File: src/rtl/renkon_pool_if.sv
// Stream and control bundle between the renkon core array and the pooling stage.
// master drives configuration and pixels; slave returns pooled pixels and status.
interface renkon_pool_if #(
  parameter int DWIDTH = 16,
  parameter int LWIDTH = 10
);
  logic                     req;
  logic [LWIDTH-1:0]        map_size;
  logic [LWIDTH-1:0]        pool_size;
  logic                     in_valid;
  logic signed [DWIDTH-1:0] in_data;
  logic                     out_valid;
  logic signed [DWIDTH-1:0] out_data;
  logic                     busy;
  logic                     ack;

  modport master (
    output req, map_size, pool_size, in_valid, in_data,
    input  out_valid, out_data, busy, ack
  );

  modport slave (
    input  req, map_size, pool_size, in_valid, in_data,
    output out_valid, out_data, busy, ack
  );
endinterface

File: src/rtl/renkon_pool.sv
// ReLU + non-overlapping max pooling over a row-major conv-map stream.
// Column partial maxima live in a line buffer so every pixel is read once.
//
//   state  | meaning
//   S_IDLE | waiting for req; latches map_size / pool_size
//   S_RUN  | consuming pixels, emitting one pooled pixel per closed window
//   S_DONE | last pixel consumed; ack for one cycle
module renkon_pool #(
  parameter int DWIDTH = 16,
  parameter int LWIDTH = 10,
  parameter int MAXW   = 64,
  parameter int MAXP   = 4
) (
  input  logic            clk,
  input  logic            xrst,
  renkon_pool_if.slave    bus
);

  localparam int OW = $clog2(MAXW);
  localparam int PW = $clog2(MAXP) + 1;

  typedef enum logic [1:0] {S_IDLE, S_RUN, S_DONE} state_t;

  state_t state_q, state_d;

  logic [LWIDTH-1:0]        psz;
  logic [LWIDTH-1:0]        msz;
  logic [LWIDTH-1:0]        col_rem;
  logic [LWIDTH-1:0]        row_rem;
  logic [PW-1:0]            psz_m1;
  logic [PW-1:0]            cph;
  logic [PW-1:0]            rph;
  logic [OW-1:0]            oc;
  logic                     col_ok_q;
  logic                     row_ok_q;
  logic signed [DWIDTH-1:0] rmax;
  logic signed [DWIDTH-1:0] line_buf [MAXW];

  logic                     accept;
  logic                     col_last;
  logic                     row_last;
  logic                     cph_last;
  logic                     rph_last;
  logic                     col_ok;
  logic                     row_ok;
  logic                     win_ok;
  logic signed [DWIDTH-1:0] din;
  logic signed [DWIDTH-1:0] m;
  logic signed [DWIDTH-1:0] bval;
  logic signed [DWIDTH-1:0] wval;
  logic signed [DWIDTH-1:0] relu;

  assign din      = bus.in_data;
  assign accept   = (state_q == S_RUN) && bus.in_valid;
  assign col_last = (col_rem == LWIDTH'(1));
  assign row_last = (row_rem == LWIDTH'(1));
  assign cph_last = (cph == psz_m1);
  assign rph_last = (rph == psz_m1);

  // A window is kept only if enough columns/rows remain at its first pixel.
  assign col_ok = (cph == '0) ? (col_rem >= psz) : col_ok_q;
  assign row_ok = (rph == '0) ? (row_rem >= psz) : row_ok_q;
  assign win_ok = accept && cph_last && col_ok && row_ok;

  assign m    = ((cph == '0) || (din > rmax)) ? din : rmax;
  assign bval = line_buf[oc];
  assign wval = ((rph == '0) || (m > bval)) ? m : bval;
  assign relu = wval[DWIDTH-1] ? '0 : wval;

  assign bus.busy = (state_q != S_IDLE);
  assign bus.ack  = (state_q == S_DONE);

  always_ff @(posedge clk or posedge xrst) begin
    if (xrst) state_q <= S_IDLE;
    else      state_q <= state_d;
  end

  always_comb begin
    state_d = state_q;
    case (state_q)
      S_IDLE: if (bus.req) state_d = S_RUN;
      S_RUN:  if (accept && col_last && row_last) state_d = S_DONE;
      S_DONE: state_d = S_IDLE;
      default: state_d = S_IDLE;
    endcase
  end

  always_ff @(posedge clk or posedge xrst) begin
    if (xrst) begin
      msz           <= '0;
      psz           <= '0;
      psz_m1        <= '0;
      col_rem       <= '0;
      row_rem       <= '0;
      cph           <= '0;
      rph           <= '0;
      oc            <= '0;
      col_ok_q      <= 1'b0;
      row_ok_q      <= 1'b0;
      rmax          <= '0;
      bus.out_valid <= 1'b0;
      bus.out_data  <= '0;
    end else begin
      bus.out_valid <= win_ok && rph_last;
      if (win_ok && rph_last) bus.out_data <= relu;

      if (state_q == S_IDLE && bus.req) begin
        msz      <= bus.map_size;
        psz      <= bus.pool_size;
        psz_m1   <= PW'(bus.pool_size - LWIDTH'(1));
        col_rem  <= bus.map_size;
        row_rem  <= bus.map_size;
        cph      <= '0;
        rph      <= '0;
        oc       <= '0;
        col_ok_q <= 1'b0;
        row_ok_q <= 1'b0;
      end else if (accept) begin
        rmax     <= m;
        col_ok_q <= col_ok;
        row_ok_q <= row_ok;
        if (col_last) begin
          col_rem <= msz;
          cph     <= '0;
          oc      <= '0;
          row_rem <= row_rem - LWIDTH'(1);
          rph     <= rph_last ? '0 : rph + PW'(1);
        end else begin
          col_rem <= col_rem - LWIDTH'(1);
          cph     <= cph_last ? '0 : cph + PW'(1);
          if (cph_last) oc <= oc + OW'(1);
        end
      end
    end
  end

  // Buffer contents need no reset: each band overwrites them at rph==0.
  always_ff @(posedge clk) begin
    if (win_ok) line_buf[oc] <= wval;
  end

endmodule

File: src/flat_wrapper.sv
// flat-port wrapper written by rule: the top's interface ports become plain ports
module renkon_pool_flat 
#(
  parameter int DWIDTH = 16,
  parameter int LWIDTH = 10,
  parameter int MAXW   = 64,
  parameter int MAXP   = 4
)
  (clk, xrst, bus_req, bus_map_size, bus_pool_size, bus_in_valid, bus_in_data, bus_out_valid, bus_out_data, bus_busy, bus_ack);
  renkon_pool_if #(.DWIDTH(DWIDTH), .LWIDTH(LWIDTH)) bus_i ();
  input  logic clk;
  input  logic xrst;
  input wire logic [$bits(bus_i.req)-1:0] bus_req;
  input wire logic [$bits(bus_i.map_size)-1:0] bus_map_size;
  input wire logic [$bits(bus_i.pool_size)-1:0] bus_pool_size;
  input wire logic [$bits(bus_i.in_valid)-1:0] bus_in_valid;
  input wire logic [$bits(bus_i.in_data)-1:0] bus_in_data;
  output wire logic [$bits(bus_i.out_valid)-1:0] bus_out_valid;
  output wire logic [$bits(bus_i.out_data)-1:0] bus_out_data;
  output wire logic [$bits(bus_i.busy)-1:0] bus_busy;
  output wire logic [$bits(bus_i.ack)-1:0] bus_ack;
  assign bus_i.req = bus_req;
  assign bus_i.map_size = bus_map_size;
  assign bus_i.pool_size = bus_pool_size;
  assign bus_i.in_valid = bus_in_valid;
  assign bus_i.in_data = bus_in_data;
  assign bus_out_valid = bus_i.out_valid;
  assign bus_out_data = bus_i.out_data;
  assign bus_busy = bus_i.busy;
  assign bus_ack = bus_i.ack;
  renkon_pool #(.DWIDTH(DWIDTH), .LWIDTH(LWIDTH), .MAXW(MAXW), .MAXP(MAXP)) u_core (.clk(clk), .xrst(xrst), .bus(bus_i));
endmodule
File: config.mk
export PLATFORM = asap7
export DESIGN_NAME = renkon_pool_flat
export DESIGN_NICKNAME = d
export VERILOG_FILES = /design/src/rtl/renkon_pool_if.sv /design/src/rtl/renkon_pool.sv /design/src/flat_wrapper.sv
export SDC_FILE = /design/constraint.sdc
export NUM_CORES = 1
export LEC_CHECK = 0
export BUFFER_PORTS_ARGS = -buffer_cell BUFx4_ASAP7_75t_R
export CORE_MARGIN = 1
export CORE_UTILIZATION = 60
export CORNER = WC
export CTS_CLUSTER_DIAMETER = 40
export DETAILED_ROUTE_END_ITERATION = 6
export GPL_TIMING_DRIVEN = 0
export PLACE_DENSITY = 0.88
export SLEW_MARGIN = 15
export SYNTH_ARGS = -nofsm -noshare
export SYNTH_HDL_FRONTEND = slang
export SYNTH_SLANG_ARGS = --single-unit
File: constraint.sdc
# times in ps, capacitances in fF
create_clock -name clk -period 1310 [get_ports clk]
set_input_delay 65.5 -clock clk [delete_from_list [all_inputs] [get_ports clk]]
set_output_delay 65.5 -clock clk [all_outputs]
set_load 2 [all_outputs]
Word-level counts from Yosys, hierarchy flattened
Memory sizes are Yosys's and may differ from the RTL's. Index checks and enable logic that the tools add are counted.

Memory bits (writable): 1024. Bits in read-only memories: 0. Register bits after elaboration: 92. Latch bits: 0. Memories: 1. Output and inout port bits: 19.

Reduce and logical (&&, ||, !) cells: 21. Equal/unequal tests: 8. Bitwise operators: 1. Div/mod/pow operators: 0. Add/sub/neg operators: 6. Multiply operators: 0. Muxes and demuxes: 32. Shifts and indexed selects: 0. Magnitude comparators: 4.

Memories: u_core.line_buf (words 64, width 16, rd ports 1, clocked after memory_dff 0, wr ports 1, RTL line renkon_pool.sv:37) `logic signed [DWIDTH-1:0] line_buf [MAXW];`.

Operator list (count): 2-to-1 mux 10 bit (6); greater-than comparator 16 bit (2); 2-to-1 mux 16 bit (2); 2-to-1 mux 3 bit (8); 2-to-1 mux 6 bit (4); == test 10 x 1 -> 1 bit (second input constant) (2); >= comparator 10 bit (2); subtractor 10 x 1 -> 10 bit (second input constant) (2); 2-to-1 mux 15 bit (1); logical AND 1 bit (8); 2-to-1 mux 1 bit (8); AND reduction 2 bit (4); adder 3 x 1 -> 3 bit (second input constant) (2); adder 6 x 1 -> 6 bit (second input constant) (1); == test 3 bit (2); zero test 3 bit (2); nonzero test 2 bit (3); 2-to-1 mux 2 bit (2); inequality test 2 bit (second input constant) (2); case mux 2 bit (2 select lines) (1); nonzero test 3 bit (1); subtractor 3 x 1 -> 3 bit (second input constant) (1); == test 2 x 1 -> 1 bit (second input constant) (1); == test 2 bit (second input constant) (1); other kinds (3) (4).

Logic depth before layout (Yosys ltp)
Gate-level depths: netlist (run 1).

Word-level depth: 7. Gate-level depth with buffers: 20.

Worst setup path before layout (run 1)
Ideal clock, no wire load.

Path kind: reg-to-reg. Start point: register u_core.oc[0]. End point: memory u_core.line_buf[27][9]. Stages on the path, launching flop included: 20. Buffers on the path: 8. Clock period less this slack: 971.7 ps. Arrival: 942.0 ps. Slack: 338.3 ps. Setup time: 29.8 ps. Data required time: 1280.2 ps. Cell sequence: DFFASRHQNx1 -> BUFx6f -> BUFx6f -> BUFx3 -> BUFx3 -> BUFx2 -> OA211x2 -> OR3x1 -> AO33x2 -> OR4x1 -> AO22x1 -> AO22x1 -> AO211x2 -> AO21x1 -> AOI22x1 -> BUFx3 -> NOR2x1 -> BUFx3 -> BUFx3 -> OAI22x1.

Longest elaborated chain between the ends: 4.

Ends and longest elaborated chain: from (decl) (RTL line renkon_pool.sv:33) `logic [OW-1:0] oc;`; from (signal assigned) (RTL line renkon_pool.sv:131) `if (cph_last) oc <= oc + OW'(1);`; memory (64 x 16 bit); greater-than comparator 16 bit (RTL line renkon_pool.sv:67) `assign wval = ((rph == '0) || (m > bval)) ? m : bval;`; logical OR 1 bit (RTL line renkon_pool.sv:67); 2-to-1 mux 16 bit (RTL line renkon_pool.sv:67); to (decl) (RTL line renkon_pool.sv:37).

Parallel ways exist; a longest one is shown, timed or not.

Final worst setup path (run 1)
Start point: register u_core.oc[1]. End point: memory u_core.line_buf[32][7].

The elaborated chain is that of the path after synthesis.

==> results of run 1 <==
==> cells in the final DEF, fill, tap and decap left out, drive strengths merged, types with 18 or more instances in the layout <==
cell	count
AND2	104
AND3	101
AND4	37
AND5	22
AO21	914
AO22	19
AO32	250
AOI21	20
BUF	1248
DFFASRHQN	91
DFFHQN	1024
INV	602
NAND2	552
NOR2	56
OA21	91
OA211	492
OAI21	43
OAI22	782
OR2	37
OR3	275
OR4	63
TIEHI	91
XNOR2	26
XOR2	18
==> power groups by stage <==
stage | registers (uW) | logic (uW) | clock network, uW
finish | 917 | 3140 | 611
global route | 918 | 2980 | 612
global placement | 940 | 2820 | 0
floorplan | 932 | 1910 | 0
CTS | 915 | 2860 | 589
detailed placement | 941 | 2840 | 0
==> registers in the layout, indices dropped and copies added (netlist names) <==
signal / count
u_core.line_buf: 1024
u_core.rmax: 16
u_core.bus.out_data: 15
u_core.col_rem: 10
u_core.msz: 10
u_core.psz: 10
u_core.row_rem: 10
u_core.oc: 6
u_core.cph: 3
u_core.psz_m1: 3
u_core.rph: 3
u_core.state_q: 2
u_core.bus.out_valid: 1
u_core.col_ok_q: 1
u_core.row_ok_q: 1
==> stage by stage <==
stage	power (uW)	util [%]	instances
after detailed placement	3780	61.9	7210
after global routing	4510	64.2	7409
after global placement	3760	61.8	7208
after floorplan	2840	-	6800
after CTS	4360	64.2	7409
final	4660	64.2	7409
==> critical path, stage by stage (launching register included) <==
cell and delay, ps:
DFFASRHQNx1_ASAP7_75t_R 84, BUFx3_ASAP7_75t_R 60, BUFx3_ASAP7_75t_R 71, BUFx3_ASAP7_75t_R 79, BUFx2_ASAP7_75t_R 92, BUFx3_ASAP7_75t_R 95
OAI21x1_ASAP7_75t_R 36, AND3x1_ASAP7_75t_R 52, OR5x1_ASAP7_75t_R 70, BUFx2_ASAP7_75t_R 54, OA211x2_ASAP7_75t_R 60, OR4x1_ASAP7_75t_R 59
AO21x1_ASAP7_75t_R 41, AND4x1_ASAP7_75t_R 34, AOI22x1_ASAP7_75t_R 58, BUFx3_ASAP7_75t_R 90, NOR2x1_ASAP7_75t_R 109, BUFx2_ASAP7_75t_R 105
OAI22x1_ASAP7_75t_R 39
==> metal layers <==
| layer | vias to the layer above | part of all wire, % | GRT usage [%] |
|---|---|---|---|
| M7 | - | 0.55 | 1.15 |
| M6 | 71 | 3.1 | 2.76 |
| M5 | 934 | 11 | 16.6 |
| M4 | 3381 | 25 | 23.0 |
| M3 | 12700 | 40 | 46.8 |
| M2 | 40100 | 20 | 47.3 |
| M1 | 24400 | - | - |
==> path summary, 6_finish.rpt <==
kind                       depth (start not counted)  slack [ps]                             start                                   to
min in group asynchronous                          6           9                              xrst            u_core.cph[0]$_DFFE_PP0P_
max reg2reg                                       18         -70          u_core.oc[1]$_DFFE_PP0P_     u_core.line_buf[32][7]$_DFFE_PP_
max                                               18         -70          u_core.oc[1]$_DFFE_PP0P_     u_core.line_buf[32][7]$_DFFE_PP_
min reg2reg                                        1          76  u_core.line_buf[20][3]$_DFFE_PP_     u_core.line_buf[20][3]$_DFFE_PP_
min                                                4           4                  bus_pool_size[0]            u_core.psz[0]$_DFFE_PP0P_
max in group asynchronous                          6        1184                              xrst  u_core.bus.out_data[10]$_DFFE_PP0P_
==> area by class of cell <==
class | count | area, um^2 | share of cell area, %
inverter | 589 | 25.8 | 2.80
clock buffer | 93 | 24.0 | 2.61
sequential | 1115 | 333 | 36.2
timing repair buffer | 148 | 12.9 | 1.41
tie | 92 | 4.02 | 0.437
multi-input combinational | 3997 | 433 | 47.0
clock inverter | 17 | 2.48 | 0.269
buffer | 1007 | 75.1 | 8.15
tap | 351 | 10.2 | 1.11
==> what timing repair did <==
item	CTS	global route
pin swaps	0	0
setup buffers	0	0
hold endpoints to repair	120	0
hold buffers	89	0
gates resized for setup	5	20
endpoints found under the setup margin	241	341
==> kinds of logic (layout without fill, tap and decap cells) <==
kind of cell / Yosys count / count (layout) / synth area share (%)
buffers and inverters: 1596 / 1854 / 11.6
and+or+nand+nor: 1266 / 1266 / 13.1
AOI/OAI and AO/OA: 2675 / 2675 / 35.9
other: 2 / 92 / 0.0101
adders and majority gates: 12 / 12 / 0.182
xor gates and xnor gates: 44 / 44 / 0.814
DFF: 1115 / 1115 / 38.4
==> results.txt, run 1 <==
----------------------------------------------------
[GRT]
  Grt ovf ... 0
  Pin count of the biggest net entering global routing ... 35
  First-pass GRT wire length ... 49500 um
  Overall track demand over capacity in global routing ... 27.1%
  Vias in the first global route ... 65.4k

[Logic synthesis]
  Sequential element share of the synthesized area ... 38.4%
  Share of synthesized registers carrying an async set or reset ... 8.16%
  Prevailing post-synth register cell ... DFFHQNx1_ASAP7_75t_R
  Post-synth top area cell ... DFFHQNx1_ASAP7_75t_R
  Library cell with the highest instance count after synthesis ... DFFHQNx1_ASAP7_75t_R
  Top cell type's share of synthesized area ... 34.4%
  List of most frequent post-synthesis cells ... DFFHQNx1_ASAP7_75t_R, BUFx2_ASAP7_75t_R, AO21x1_ASAP7_75t_R, OAI22x1_ASAP7_75t_R, INVx1_ASAP7_75t_R
  Yosys warnings ... 1
  Number of cells produced by synthesis ... 6710
  Yosys cell types ... 45
  #FFs+latches synth ... 1115
  Synth top area cells ... DFFHQNx1_ASAP7_75t_R, OAI22x1_ASAP7_75t_R, AO21x1_ASAP7_75t_R
  Netlist area before placement ... 867 um^2
  Post-Synthesis Mean Instance Area ... 0.129 um^2

[STA]
  Clk_skew ... 22.0 ps
  Setup repair after global routing missed its margin ... true
  Hold Vio Cnt, Final ... 0
  Period minus WS final ... 1380 ps
  Worst rel slew slack ... 25.0%
  Achievable clock frequency ... 0.725 GHz
  Tightest Pin Transition ... 240 ps
  Count of final max-slew check failures ... 0
  Post-route setup slack ... -69.7 ps
  Final-report setup violation count ... 670
  Part of the cycle the worst path needs ... 105%
  Worst hold slack ... 4.34 ps
  Sum Neg Setup Slack ... -18434 ps

[Clock tree]
  CTS tree ... done
  Clock latency reported for the late side of the worst-skew pair ... 179 ps
  # H-tree levels ... 2
  Buffer depth of the longest clock path ... 3
  Clock transition time at the flip-flop clock pins of the worst setup and hold paths ... 28 ps
  CTS root buffer ... BUFx8_ASAP7_75t_R
  TritonCTS buffer count ... 60
  Clock sink count ... 1115

[Route]
  Final wirelength ... 38500 um
  Post-DR vias/cell ... 11.0
  M4 Wirelength ... 9700 um
  M3 Routed Length ... 15300 um
  Routed vias ... 81.6k
  Wire length the detailed router placed on M2 ... 7850 um
  Avg WL per Cell ... 5.19 um
  DR iter-0 viols ... 3648
  Remaining routing DRC violations ... 0
  Number of detailed-route iterations in the first pass ... 7
  Antenna-violating nets left ... 0

[Layout]
  Layout net count ... 7050
  Fill cell count ... 6722
  Diode count ... 0
  Area growth syn-to-layout ... 6.23%
  Layout cell share with drive strength beyond 1 ... 29.7%
  Area of all placed cells without fillers ... 921 um^2

[Critical path]
  Startpoint-to-endpoint class of the critical path ... flip-flop to flip-flop
  Critical path capture point type ... flip-flop
  CP max FO ... 10
  Required time of the worst setup path ... 1445 ps
  Arrival time worst endpoint ... 1515 ps
  CP Launch Type ... flip-flop

[Die]
  Die X ... 40.0 um
  Number of top-level pins ... 59
  Effective utilization at floorplan ... 60.4%
  Site row count ... 140
  Placeable Area ... 0.00143 mm^2
  Vertical die dimension ... 40.0 um
  Die Footprint ... 0.00160 mm^2

[Place]
  Instance area after placement ... 888 um^2
  Half-perimeter wire length after detailed placement ... 26900 um
  Gpl congestion ... 0.847
  Number of port buffers ... 57
  Dpl ws ... -15.0 ps

[Power and ir drop]
  Proportion of total power due to net switching ... 57.8%
  Fraction of power consumed by combinational cells ... 67.2%
  Sw power ... 2690 uW
  Flop pwr share ... 19.7%
  Power Dens Cells ... 5060 mW/mm^2
  Int Power ... 1960 uW
  Max IR drop VDD ... 0.00337 V
  Leakage power figure ... 11.6 uW
  Clock power frac ... 13.1%

[Status]
  Status ... finished with violations
  Violations in the final reports ... negative setup slack

[Min path]
  Path class of the lowest-slack min-delay path ... primary input to flip-flop

[Job]
  Max_cap viols ... 0

----------------------------------------------------
No activity file was read; power rests on OpenSTA's default activity.
==> run 2, diff against run 1 <==
- ABC_AREA: unset -> 1
- CAP_MARGIN: unset -> 20
- SETUP_SLACK_MARGIN: unset -> 10.0
==> run 2 against run 1 <==
Effect of this change:
- the flow now finishes without violations
- largest power group unchanged
- register-to-register slack better by 130 ps
- clock skew up 3.9 ps
- critical endpoint is now u_core.line_buf[58][8]$_DFFE_PP_
- sequential share of layout area down 2.1 points
- critical path depth up 3
- total power down 3.9%
- die area up 6.5%
- highest routed layer unchanged
- global-route usage down 3.4 points
- fmax up 11%
- worst hold slack better by 2.5 ps
==> results.txt, run 2 <==
----------------------------------------------------
[Layout]
  Fill cell count ... 7305 (+8.7%)
  Layout net count ... 7792 (+11%)
  Area growth syn-to-layout ... 5.60%
  Layout cell share with drive strength beyond 1 ... 14.4% (-15 points)
  Largest Register ... u_core.line_buf
  Most used cells in the layout excluding fill and tap cells ... NAND2x1_ASAP7_75t_R, OAI21x1_ASAP7_75t_R, DFFHQNx1_ASAP7_75t_R
  Most common library cell in the layout ignoring fill and taps ... NAND2x1_ASAP7_75t_R
  Number of flip-flops in the largest register ... 1024 (unchanged)
  Area of all placed cells without fillers ... 979 um^2 (+6.3%)
  Diode count ... 0 (unchanged)
  Biggest regs ... u_core.line_buf x1024, u_core.rmax x16, u_core.bus.out_data x15

[Power and ir drop]
  Flop pwr share ... 19.6% (about the same)
  Max IR drop VDD ... 0.00574 V (+70%)
  Power Dens Cells ... 4580 mW/mm^2 (-9.6%)
  Proportion of total power due to net switching ... 54.8% (-2.9 points)
  Clock power frac ... 13.6% (+0.5 points)
  Int Power ... 2010 uW (+2.7%)
  Sw power ... 2460 uW (-8.8%)
  Leakage power figure ... 12.8 uW (+10%)
  Fraction of power consumed by combinational cells ... 66.8% (-0.4 points)
  Post-layout total power ... 4480 uW (-3.9%)

[Logic synthesis]
  Netlist area before placement ... 927 um^2 (+6.9%)
  Yosys cell types ... 42 (-6.7%)
  Library cell with the highest instance count after synthesis ... NAND2x1_ASAP7_75t_R
  List of most frequent post-synthesis cells ... NAND2x1_ASAP7_75t_R, OAI21x1_ASAP7_75t_R, DFFHQNx1_ASAP7_75t_R, INVx1_ASAP7_75t_R, NOR2x1_ASAP7_75t_R
  Top cell type's share of synthesized area ... 32.2% (-2.2 points)
  Sequential element share of the synthesized area ... 35.9% (-2.5 points)
  Post-Synthesis Mean Instance Area ... 0.124 um^2 (-4.1%)
  Yosys warnings ... 1 (unchanged)
  Post-synth top area cell ... DFFHQNx1_ASAP7_75t_R
  Share of synthesized registers carrying an async set or reset ... 8.16% (unchanged)
  Number of cells produced by synthesis ... 7482 (+12%)
  Prevailing post-synth register cell ... DFFHQNx1_ASAP7_75t_R
  Synth top area cells ... DFFHQNx1_ASAP7_75t_R, OAI21x1_ASAP7_75t_R, NAND2x1_ASAP7_75t_R
  #FFs+latches synth ... 1115 (unchanged)

[Die]
  Number of top-level pins ... 59 (unchanged)
  Placeable Area ... 0.00154 mm^2 (+7.1%)
  Die X ... 41.3 um (+3.2%)
  Vertical die dimension ... 41.3 um (+3.2%)
  Site row count ... 145 (+3.6%)
  Die Footprint ... 0.00171 mm^2 (+6.5%)
  Effective utilization at floorplan ... 60.3% (-0.12 points)

[Clock tree]
  CTS root buffer ... BUFx8_ASAP7_75t_R
  Total setup buffers inserted after CTS ... 0 (unchanged)
  # H-tree levels ... 2 (unchanged)
  CTS tree ... done
  Clock latency reported for the late side of the worst-skew pair ... 180 ps (about the same)
  TritonCTS buffer count ... 60 (unchanged)
  Clock transition time at the flip-flop clock pins of the worst setup and hold paths ... 28 ps (about the same)
  Buffer depth of the longest clock path ... 3 (unchanged)
  Clock sink count ... 1115 (unchanged)

[Critical path]
  Number of buffers and inverters on the critical path ... 6 (-2)
  CP Launch Type ... flip-flop
  CP max FO ... 10 (unchanged)
  Critical path capture point type ... flip-flop
  Cell breakdown of the critical path ... BUFx6f -> NOR2x2 -> BUFx3 -> BUFx2 -> AOI211x1 -> OAI22x1 -> NOR2x1 -> NAND2x1 -> OAI21x1 -> NAND2x1 -> NOR2x1 -> AOI21x1 -> OAI21x1 -> NAND2x1 -> AOI21x1 -> BUFx6f -> OAI21x1 -> OAI21x1 -> BUFx12f -> BUFx12f -> OAI21x1
  Arrival time worst endpoint ... 1382 ps (-132 ps)
  Startpoint-to-endpoint class of the critical path ... flip-flop to flip-flop
  Gate family responsible for the most delay along the worst path ... buffers and inverters
  Required time of the worst setup path ... 1447 ps (+2 ps)
  Crit path largest cell delay ... 135 ps (+26 ps)
  CP max-delay cell ... DFFASRHQNx1_ASAP7_75t_R
  Library cell appearing most often on the critical path ... OAI21x1_ASAP7_75t_R

[GRT]
  Vias in the first global route ... 61.4k (-6.0%)
  Pin count of the biggest net entering global routing ... 34 (-2.9%)
  Overall track demand over capacity in global routing ... 23.7% (-3.4 points)
  First-pass GRT wire length ... 45700 um (-7.8%)
  Grt ovf ... 0 (unchanged)

[STA]
  Worst rel slew slack ... 16.1% (-8.9 points)
  Worst hold slack ... 6.81 ps (+2.46 ps)
  Setup repair after global routing missed its margin ... false
  Final-report setup violation count ... 0 (-100%)
  Hold Vio Cnt, Final ... 0 (unchanged)
  Achievable clock frequency ... 0.803 GHz (+11%)
  Tightest Pin Transition ... 269 ps (+28.5 ps)
  Sum Neg Setup Slack ... 0 ps (+18434 ps)
  Part of the cycle the worst path needs ... 95.0% (-10 points)
  Count of final max-slew check failures ... 0 (unchanged)
  Period minus WS final ... 1245 ps (-135 ps)
  Clk_skew ... 25.8 ps (+3.86 ps)

[Place]
  Half-perimeter wire length after detailed placement ... 24100 um (-11%)
  Instance area after placement ... 948 um^2 (+6.8%)
  Gpl congestion ... 0.785 (-7.4%)
  Number of port buffers ... 53 (-7.0%)

[Status]
  Status ... completed

[Job]
  Max_cap viols ... 0 (unchanged)

[Route]
  Post-DR vias/cell ... 9.13 (-17%)
  DR iter-0 viols ... 1727 (-53%)
  Final wirelength ... 34800 um (-9.5%)
  Number of detailed-route iterations in the first pass ... 5 (-2)
  Routed vias ... 74.5k (-8.8%)
  Antenna-violating nets left ... 0 (unchanged)
  Remaining routing DRC violations ... 0 (unchanged)
  Avg WL per Cell ... 4.26 um (-18%)

[Min path]
  Path class of the lowest-slack min-delay path ... primary input to flip-flop

----------------------------------------------------
[run 2: cell count changes after synthesis, moves of 479 or more]
cell | previous run | this run
OAI22x1_ASAP7_75t_R | 782 | 19
OAI21x1_ASAP7_75t_R | 43 | 1441
NAND2x1_ASAP7_75t_R | 552 | 1475
AO21x1_ASAP7_75t_R | 914 | 435
BUFx2_ASAP7_75t_R | 946 | 342
OA211x2_ASAP7_75t_R | 492 | 3
[run 2: repair_timing]
item	CTS	global route
hold endpoints to repair	134	0
hold buffers	62	0
resized for setup	0	0
[run 2: final timing paths]
kind                                                      end                        start  slack [ps]  cells past startpoint
setup / recovery             u_core.line_buf[58][8]$_DFFE_PP_     u_core.oc[1]$_DFFE_PP0P_          65                     21
hold / removal                      u_core.psz[5]$_DFFE_PP0P_             bus_pool_size[5]           7                      5
setup reg to reg             u_core.line_buf[58][8]$_DFFE_PP_     u_core.oc[1]$_DFFE_PP0P_          65                     21
hold reg to reg                   u_core.row_ok_q$_DFFE_PP0P_  u_core.row_ok_q$_DFFE_PP0P_          84                      1
max in group asynchronous  u_core.bus.out_data[2]$_DFFE_PP0P_                         xrst        1155                      8
min in group asynchronous           u_core.rph[1]$_DFFE_PP0P_                         xrst          11                      6
[run 2: layout make-up]
| class | count | area (um^2) | share of cell area, % |
|---|---|---|---|
| buffer | 581 | 59.4 | 6.07 |
| clock buffer | 90 | 24.1 | 2.47 |
| clock inverter | 21 | 2.26 | 0.231 |
| inverter | 1029 | 45.2 | 4.62 |
| multi-input combinational | 4755 | 489 | 50.0 |
| sequential | 1115 | 333 | 34.0 |
| tap | 363 | 10.6 | 1.08 |
| tie | 92 | 4.02 | 0.411 |
| timing repair buffer | 118 | 10.9 | 1.11 |
[run 2: layer usage]
| layer | track usage (%) | up-vias | routed length [um] |
|---|---|---|---|
| M5 | 13.7 | 315 | 3410 |
| M1 | - | 24100 | - |
| M3 | 41.8 | 9485 | 14300 |
| M7 | 0 | - | 19 |
| M4 | 18.0 | 2061 | 8170 |
| M2 | 44.5 | 38500 | 8410 |
| M6 | 1.06 | 19 | 457 |
[run 2: logic make-up after synthesis]
| family | count (synthesis) | synth area share [%] |
|---|---|---|
| buffers and inverters | 1610 | 11.3 |
| and+or+nand+nor | 2197 | 21.4 |
| xor gates and xnor gates | 43 | 0.744 |
| other | 2 | 0.00944 |
| AOI/OAI and AO/OA | 2513 | 30.6 |
| DFF | 1115 | 35.9 |
| adders and majority gates | 2 | 0.0283 |
[run 2: power groups by stage]
| stage | sequential, uW | combinational (uW) | clock, uW |
|---|---|---|---|
| 6_report | 877 | 2990 | 611 |
| 4_1_cts | 877 | 2840 | 595 |
| 5_1_grt | 879 | 2930 | 618 |
| 2_1_floorplan | 899 | 2030 | 0 |
| 3_3_place_gp | 904 | 2810 | 0 |
| 3_5_place_dp | 904 | 2830 | 0 |
[run 2: through the flow]
stage                     std cells  setup slack [ps]  util [%]
after CTS                      8164               122      63.7
after global routing           8164              72.8      63.7
after floorplan                7572               454         -
after global placement         7988               151      61.6
final                          8164              65.1      63.7
after detailed placement       7991               141      61.7
[run 2: worst reg2reg max path, delay by kind of cell (launching register included)]
family / cells / stage delay (ps)
buf+inv: 6 / 445
compound gates: 9 / 422
simple gates: 6 / 206
flops: 1 / 135
==> run 3, diff against run 2 <==
==> constraint.sdc (replaced) <==
# times in ps, capacitances in fF
create_clock -name clk -period 1310 [get_ports clk]
set_input_delay 262 -clock clk [delete_from_list [all_inputs] [get_ports clk]]
set_output_delay 262 -clock clk [all_outputs]
set_load 2 [all_outputs]
==> run 3 against run 2 <==
Effect of this change:
- setup slack got worse by 2.8 ps
- wire length decreased by 0.38%
- die area unchanged
==> results.txt, run 3 (same netlist as run 2, synthesis figures left out) <==
----------------------------------------------------
[Place]
  Gpl congestion ... 0.785 (unchanged)
  Placed Cells incl. Taps ... 7991 (unchanged)
  Half-perimeter wire length after detailed placement ... 24100 um (unchanged)
  Number of port buffers ... 53 (unchanged)

[Clock tree]
  CTS root buffer ... BUFx8_ASAP7_75t_R
  Total setup buffers inserted after CTS ... 0 (unchanged)
  Hold-fix buffers at CTS ... 0 (-100%)
  TritonCTS buffer count ... 60 (unchanged)
  Buffer depth of the longest clock path ... 3 (unchanged)
  Clock sink count ... 1115 (unchanged)
  Clock latency reported for the late side of the worst-skew pair ... 180 ps (about the same)
  Post-cts repair resize count ... 0 (unchanged)
  CTS tree ... done
  Clock transition time at the flip-flop clock pins of the worst setup and hold paths ... 32 ps (+4 ps)
  # H-tree levels ... 2 (unchanged)

[Critical path]
  Gate family responsible for the most delay along the worst path ... buffers and inverters
  CP max-delay cell ... DFFASRHQNx1_ASAP7_75t_R
  Startpoint-to-endpoint class of the critical path ... flip-flop to flip-flop
  Library cell appearing most often on the critical path ... OAI21x1_ASAP7_75t_R
  CP max FO ... 10 (unchanged)
  Crit path largest cell delay ... 136 ps (about the same)
  CP Launch Type ... flip-flop
  Critical path capture point type ... flip-flop
  Number of buffers and inverters on the critical path ... 6 (unchanged)
  Arrival time worst endpoint ... 1385 ps (+3 ps)
  Cell breakdown of the critical path ... BUFx6f -> NOR2x2 -> BUFx3 -> BUFx2 -> AOI211x1 -> OAI22x1 -> NOR2x1 -> NAND2x1 -> OAI21x1 -> NAND2x1 -> NOR2x1 -> AOI21x1 -> OAI21x1 -> NAND2x1 -> AOI21x1 -> BUFx6f -> OAI21x1 -> OAI21x1 -> BUFx12f -> BUFx12f -> OAI21x1
  Required time of the worst setup path ... 1448 ps (about the same)

[STA]
  Part of the cycle the worst path needs ... 95.2% (+0.21 points)
  Sum Neg Setup Slack ... 0 ps (unchanged)
  Period minus WS final ... 1248 ps (+2.78 ps)
  Tightest Pin Transition ... 269 ps (+0.241 ps)
  Clk_skew ... 26.1 ps (+0.260 ps)
  Hold Vio Cnt, Final ... 0 (unchanged)
  Count of final max-slew check failures ... 0 (unchanged)
  Worst rel slew slack ... 16.0% (-0.076 points)
  Achievable clock frequency ... 0.801 GHz (-0.22%)
  Setup repair after global routing missed its margin ... false
  Final-report setup violation count ... 0 (unchanged)

[Die]
  Die Footprint ... 0.00171 mm^2 (unchanged)
  Placeable Area ... 0.00154 mm^2 (unchanged)
  Effective utilization at floorplan ... 60.3% (unchanged)
  Vertical die dimension ... 41.3 um (unchanged)
  Number of top-level pins ... 59 (unchanged)
  Die X ... 41.3 um (unchanged)
  Site row count ... 145 (unchanged)

[GRT]
  Overall track demand over capacity in global routing ... 23.6% (-0.089 points)
  Vias in the first global route ... 61.0k (-0.71%)
  M4 usage ... 17.9% (-0.11 points)
  Global-route track usage on M3 ... 41.5% (-0.29 points)
  Grt ovf ... 0 (unchanged)
  M2 Use GR ... 44.5% (about the same)
  Pin count of the biggest net entering global routing ... 34 (unchanged)
  First-pass GRT wire length ... 45500 um (-0.45%)
  Layer with the highest usage after global routing ... M2

[Route]
  Final wirelength ... 34700 um (-0.38%)
  DR iter-0 viols ... 1663 (-3.7%)
  Routed vias ... 74.2k (-0.42%)
  Post-DR vias/cell ... 9.16 (+0.35%)
  Remaining routing DRC violations ... 0 (unchanged)
  Antenna-violating nets left ... 0 (unchanged)
  Number of detailed-route iterations in the first pass ... 6 (+1)
  Avg WL per Cell ... 4.28 um (+0.38%)

[Job]
  Max_cap viols ... 0 (unchanged)

[Layout]
  Final Non-Filler Cells ... 8102 (-0.76%)
  Biggest regs ... u_core.line_buf x1024, u_core.rmax x16, u_core.bus.out_data x15
  Most used cells in the layout excluding fill and tap cells ... NAND2x1_ASAP7_75t_R, OAI21x1_ASAP7_75t_R, DFFHQNx1_ASAP7_75t_R
  Layout net count ... 7730 (-0.80%)
  Area growth syn-to-layout ... 5.11%
  Diode count ... 0 (unchanged)
  Final core utilization ... 63.4% (-0.29 points)
  Most common library cell in the layout ignoring fill and taps ... NAND2x1_ASAP7_75t_R
  Fill cell count ... 7389 (+1.1%)
  Layout cell share with drive strength beyond 1 ... 13.7% (-0.69 points)
  Number of flip-flops in the largest register ... 1024 (unchanged)
  Largest Register ... u_core.line_buf

[Min path]
  Path class of the lowest-slack min-delay path ... flip-flop to flip-flop

[Power and ir drop]
  Post-layout total power ... 4480 uW (about the same)
  Leakage power figure ... 12.7 uW (-0.51%)
  Power Dens Cells ... 4590 mW/mm^2 (+0.37%)
  Max IR drop VDD ... 0.00577 V (+0.66%)

[Status]
  Status ... completed

----------------------------------------------------
==> run 3: changes by cell type in the layout (fill, tap and decap cells not counted) <==
cell	previous run	this run
BUFx2_ASAP7_75t_R	410	348
==> run 3: layout make-up <==
type                    count  area, um^2  area share, %
inverters                1029        45.2           4.64
clock inverters            21        2.26          0.232
multi-input cells        4755         489           50.2
clock buffers              90        24.1           2.48
well taps                 363        10.6           1.09
repair buffers             56        6.37          0.654
tie cells                  92        4.02          0.413
plain buffers             581        59.4           6.10
flip-flops and latches   1115         333           34.2
==> run 3: per-stage QoR <==
stage / hold WS, ps / cell area (um^2) / setup slack (ps)
floorplan: 78.5 / 931 / 315
global placement: 82.3 / 947 / 151
detailed placement: 84.4 / 948 / 141
CTS: 84.2 / 974 / 122
global route: 84.9 / 974 / 72.8
finish: 84.4 / 974 / 62.3
==> run 3: layer usage <==
metal	share of wire, %	wire (um)	up-vias
M7	0.032	11	-
M6	1.3	434	16
M5	9.9	3430	316
M4	24	8150	2081
M3	41	14200	9269
M2	24	8410	38500
M1	-	-	24000
==> run 3: final timing paths <==
| check | slack (ps) | cells after the start | to | startpoint |
|---|---|---|---|---|
| setup / recovery | 62 | 21 | u_core.line_buf[58][8]$_DFFE_PP_ | u_core.oc[1]$_DFFE_PP0P_ |
| max in group asynchronous | 1080 | 4 | u_core.bus.out_data[2]$_DFFE_PP0P_ | xrst |
| min in group asynchronous | 100 | 2 | u_core.rph[1]$_DFFE_PP0P_ | xrst |
| hold / removal | 84 | 1 | u_core.row_ok_q$_DFFE_PP0P_ | u_core.row_ok_q$_DFFE_PP0P_ |
| setup reg to reg | 62 | 21 | u_core.line_buf[58][8]$_DFFE_PP_ | u_core.oc[1]$_DFFE_PP0P_ |
| hold reg to reg | 84 | 1 | u_core.row_ok_q$_DFFE_PP0P_ | u_core.row_ok_q$_DFFE_PP0P_ |
==> run 3: power breakdown <==
group / total, uW / switching, uW / internal (uW)
clock: 611 / 298 / 312
sequential: 877 / 31.9 / 842
combinational: 2990 / 2120 / 855
total: 4480 / 2450 / 2010
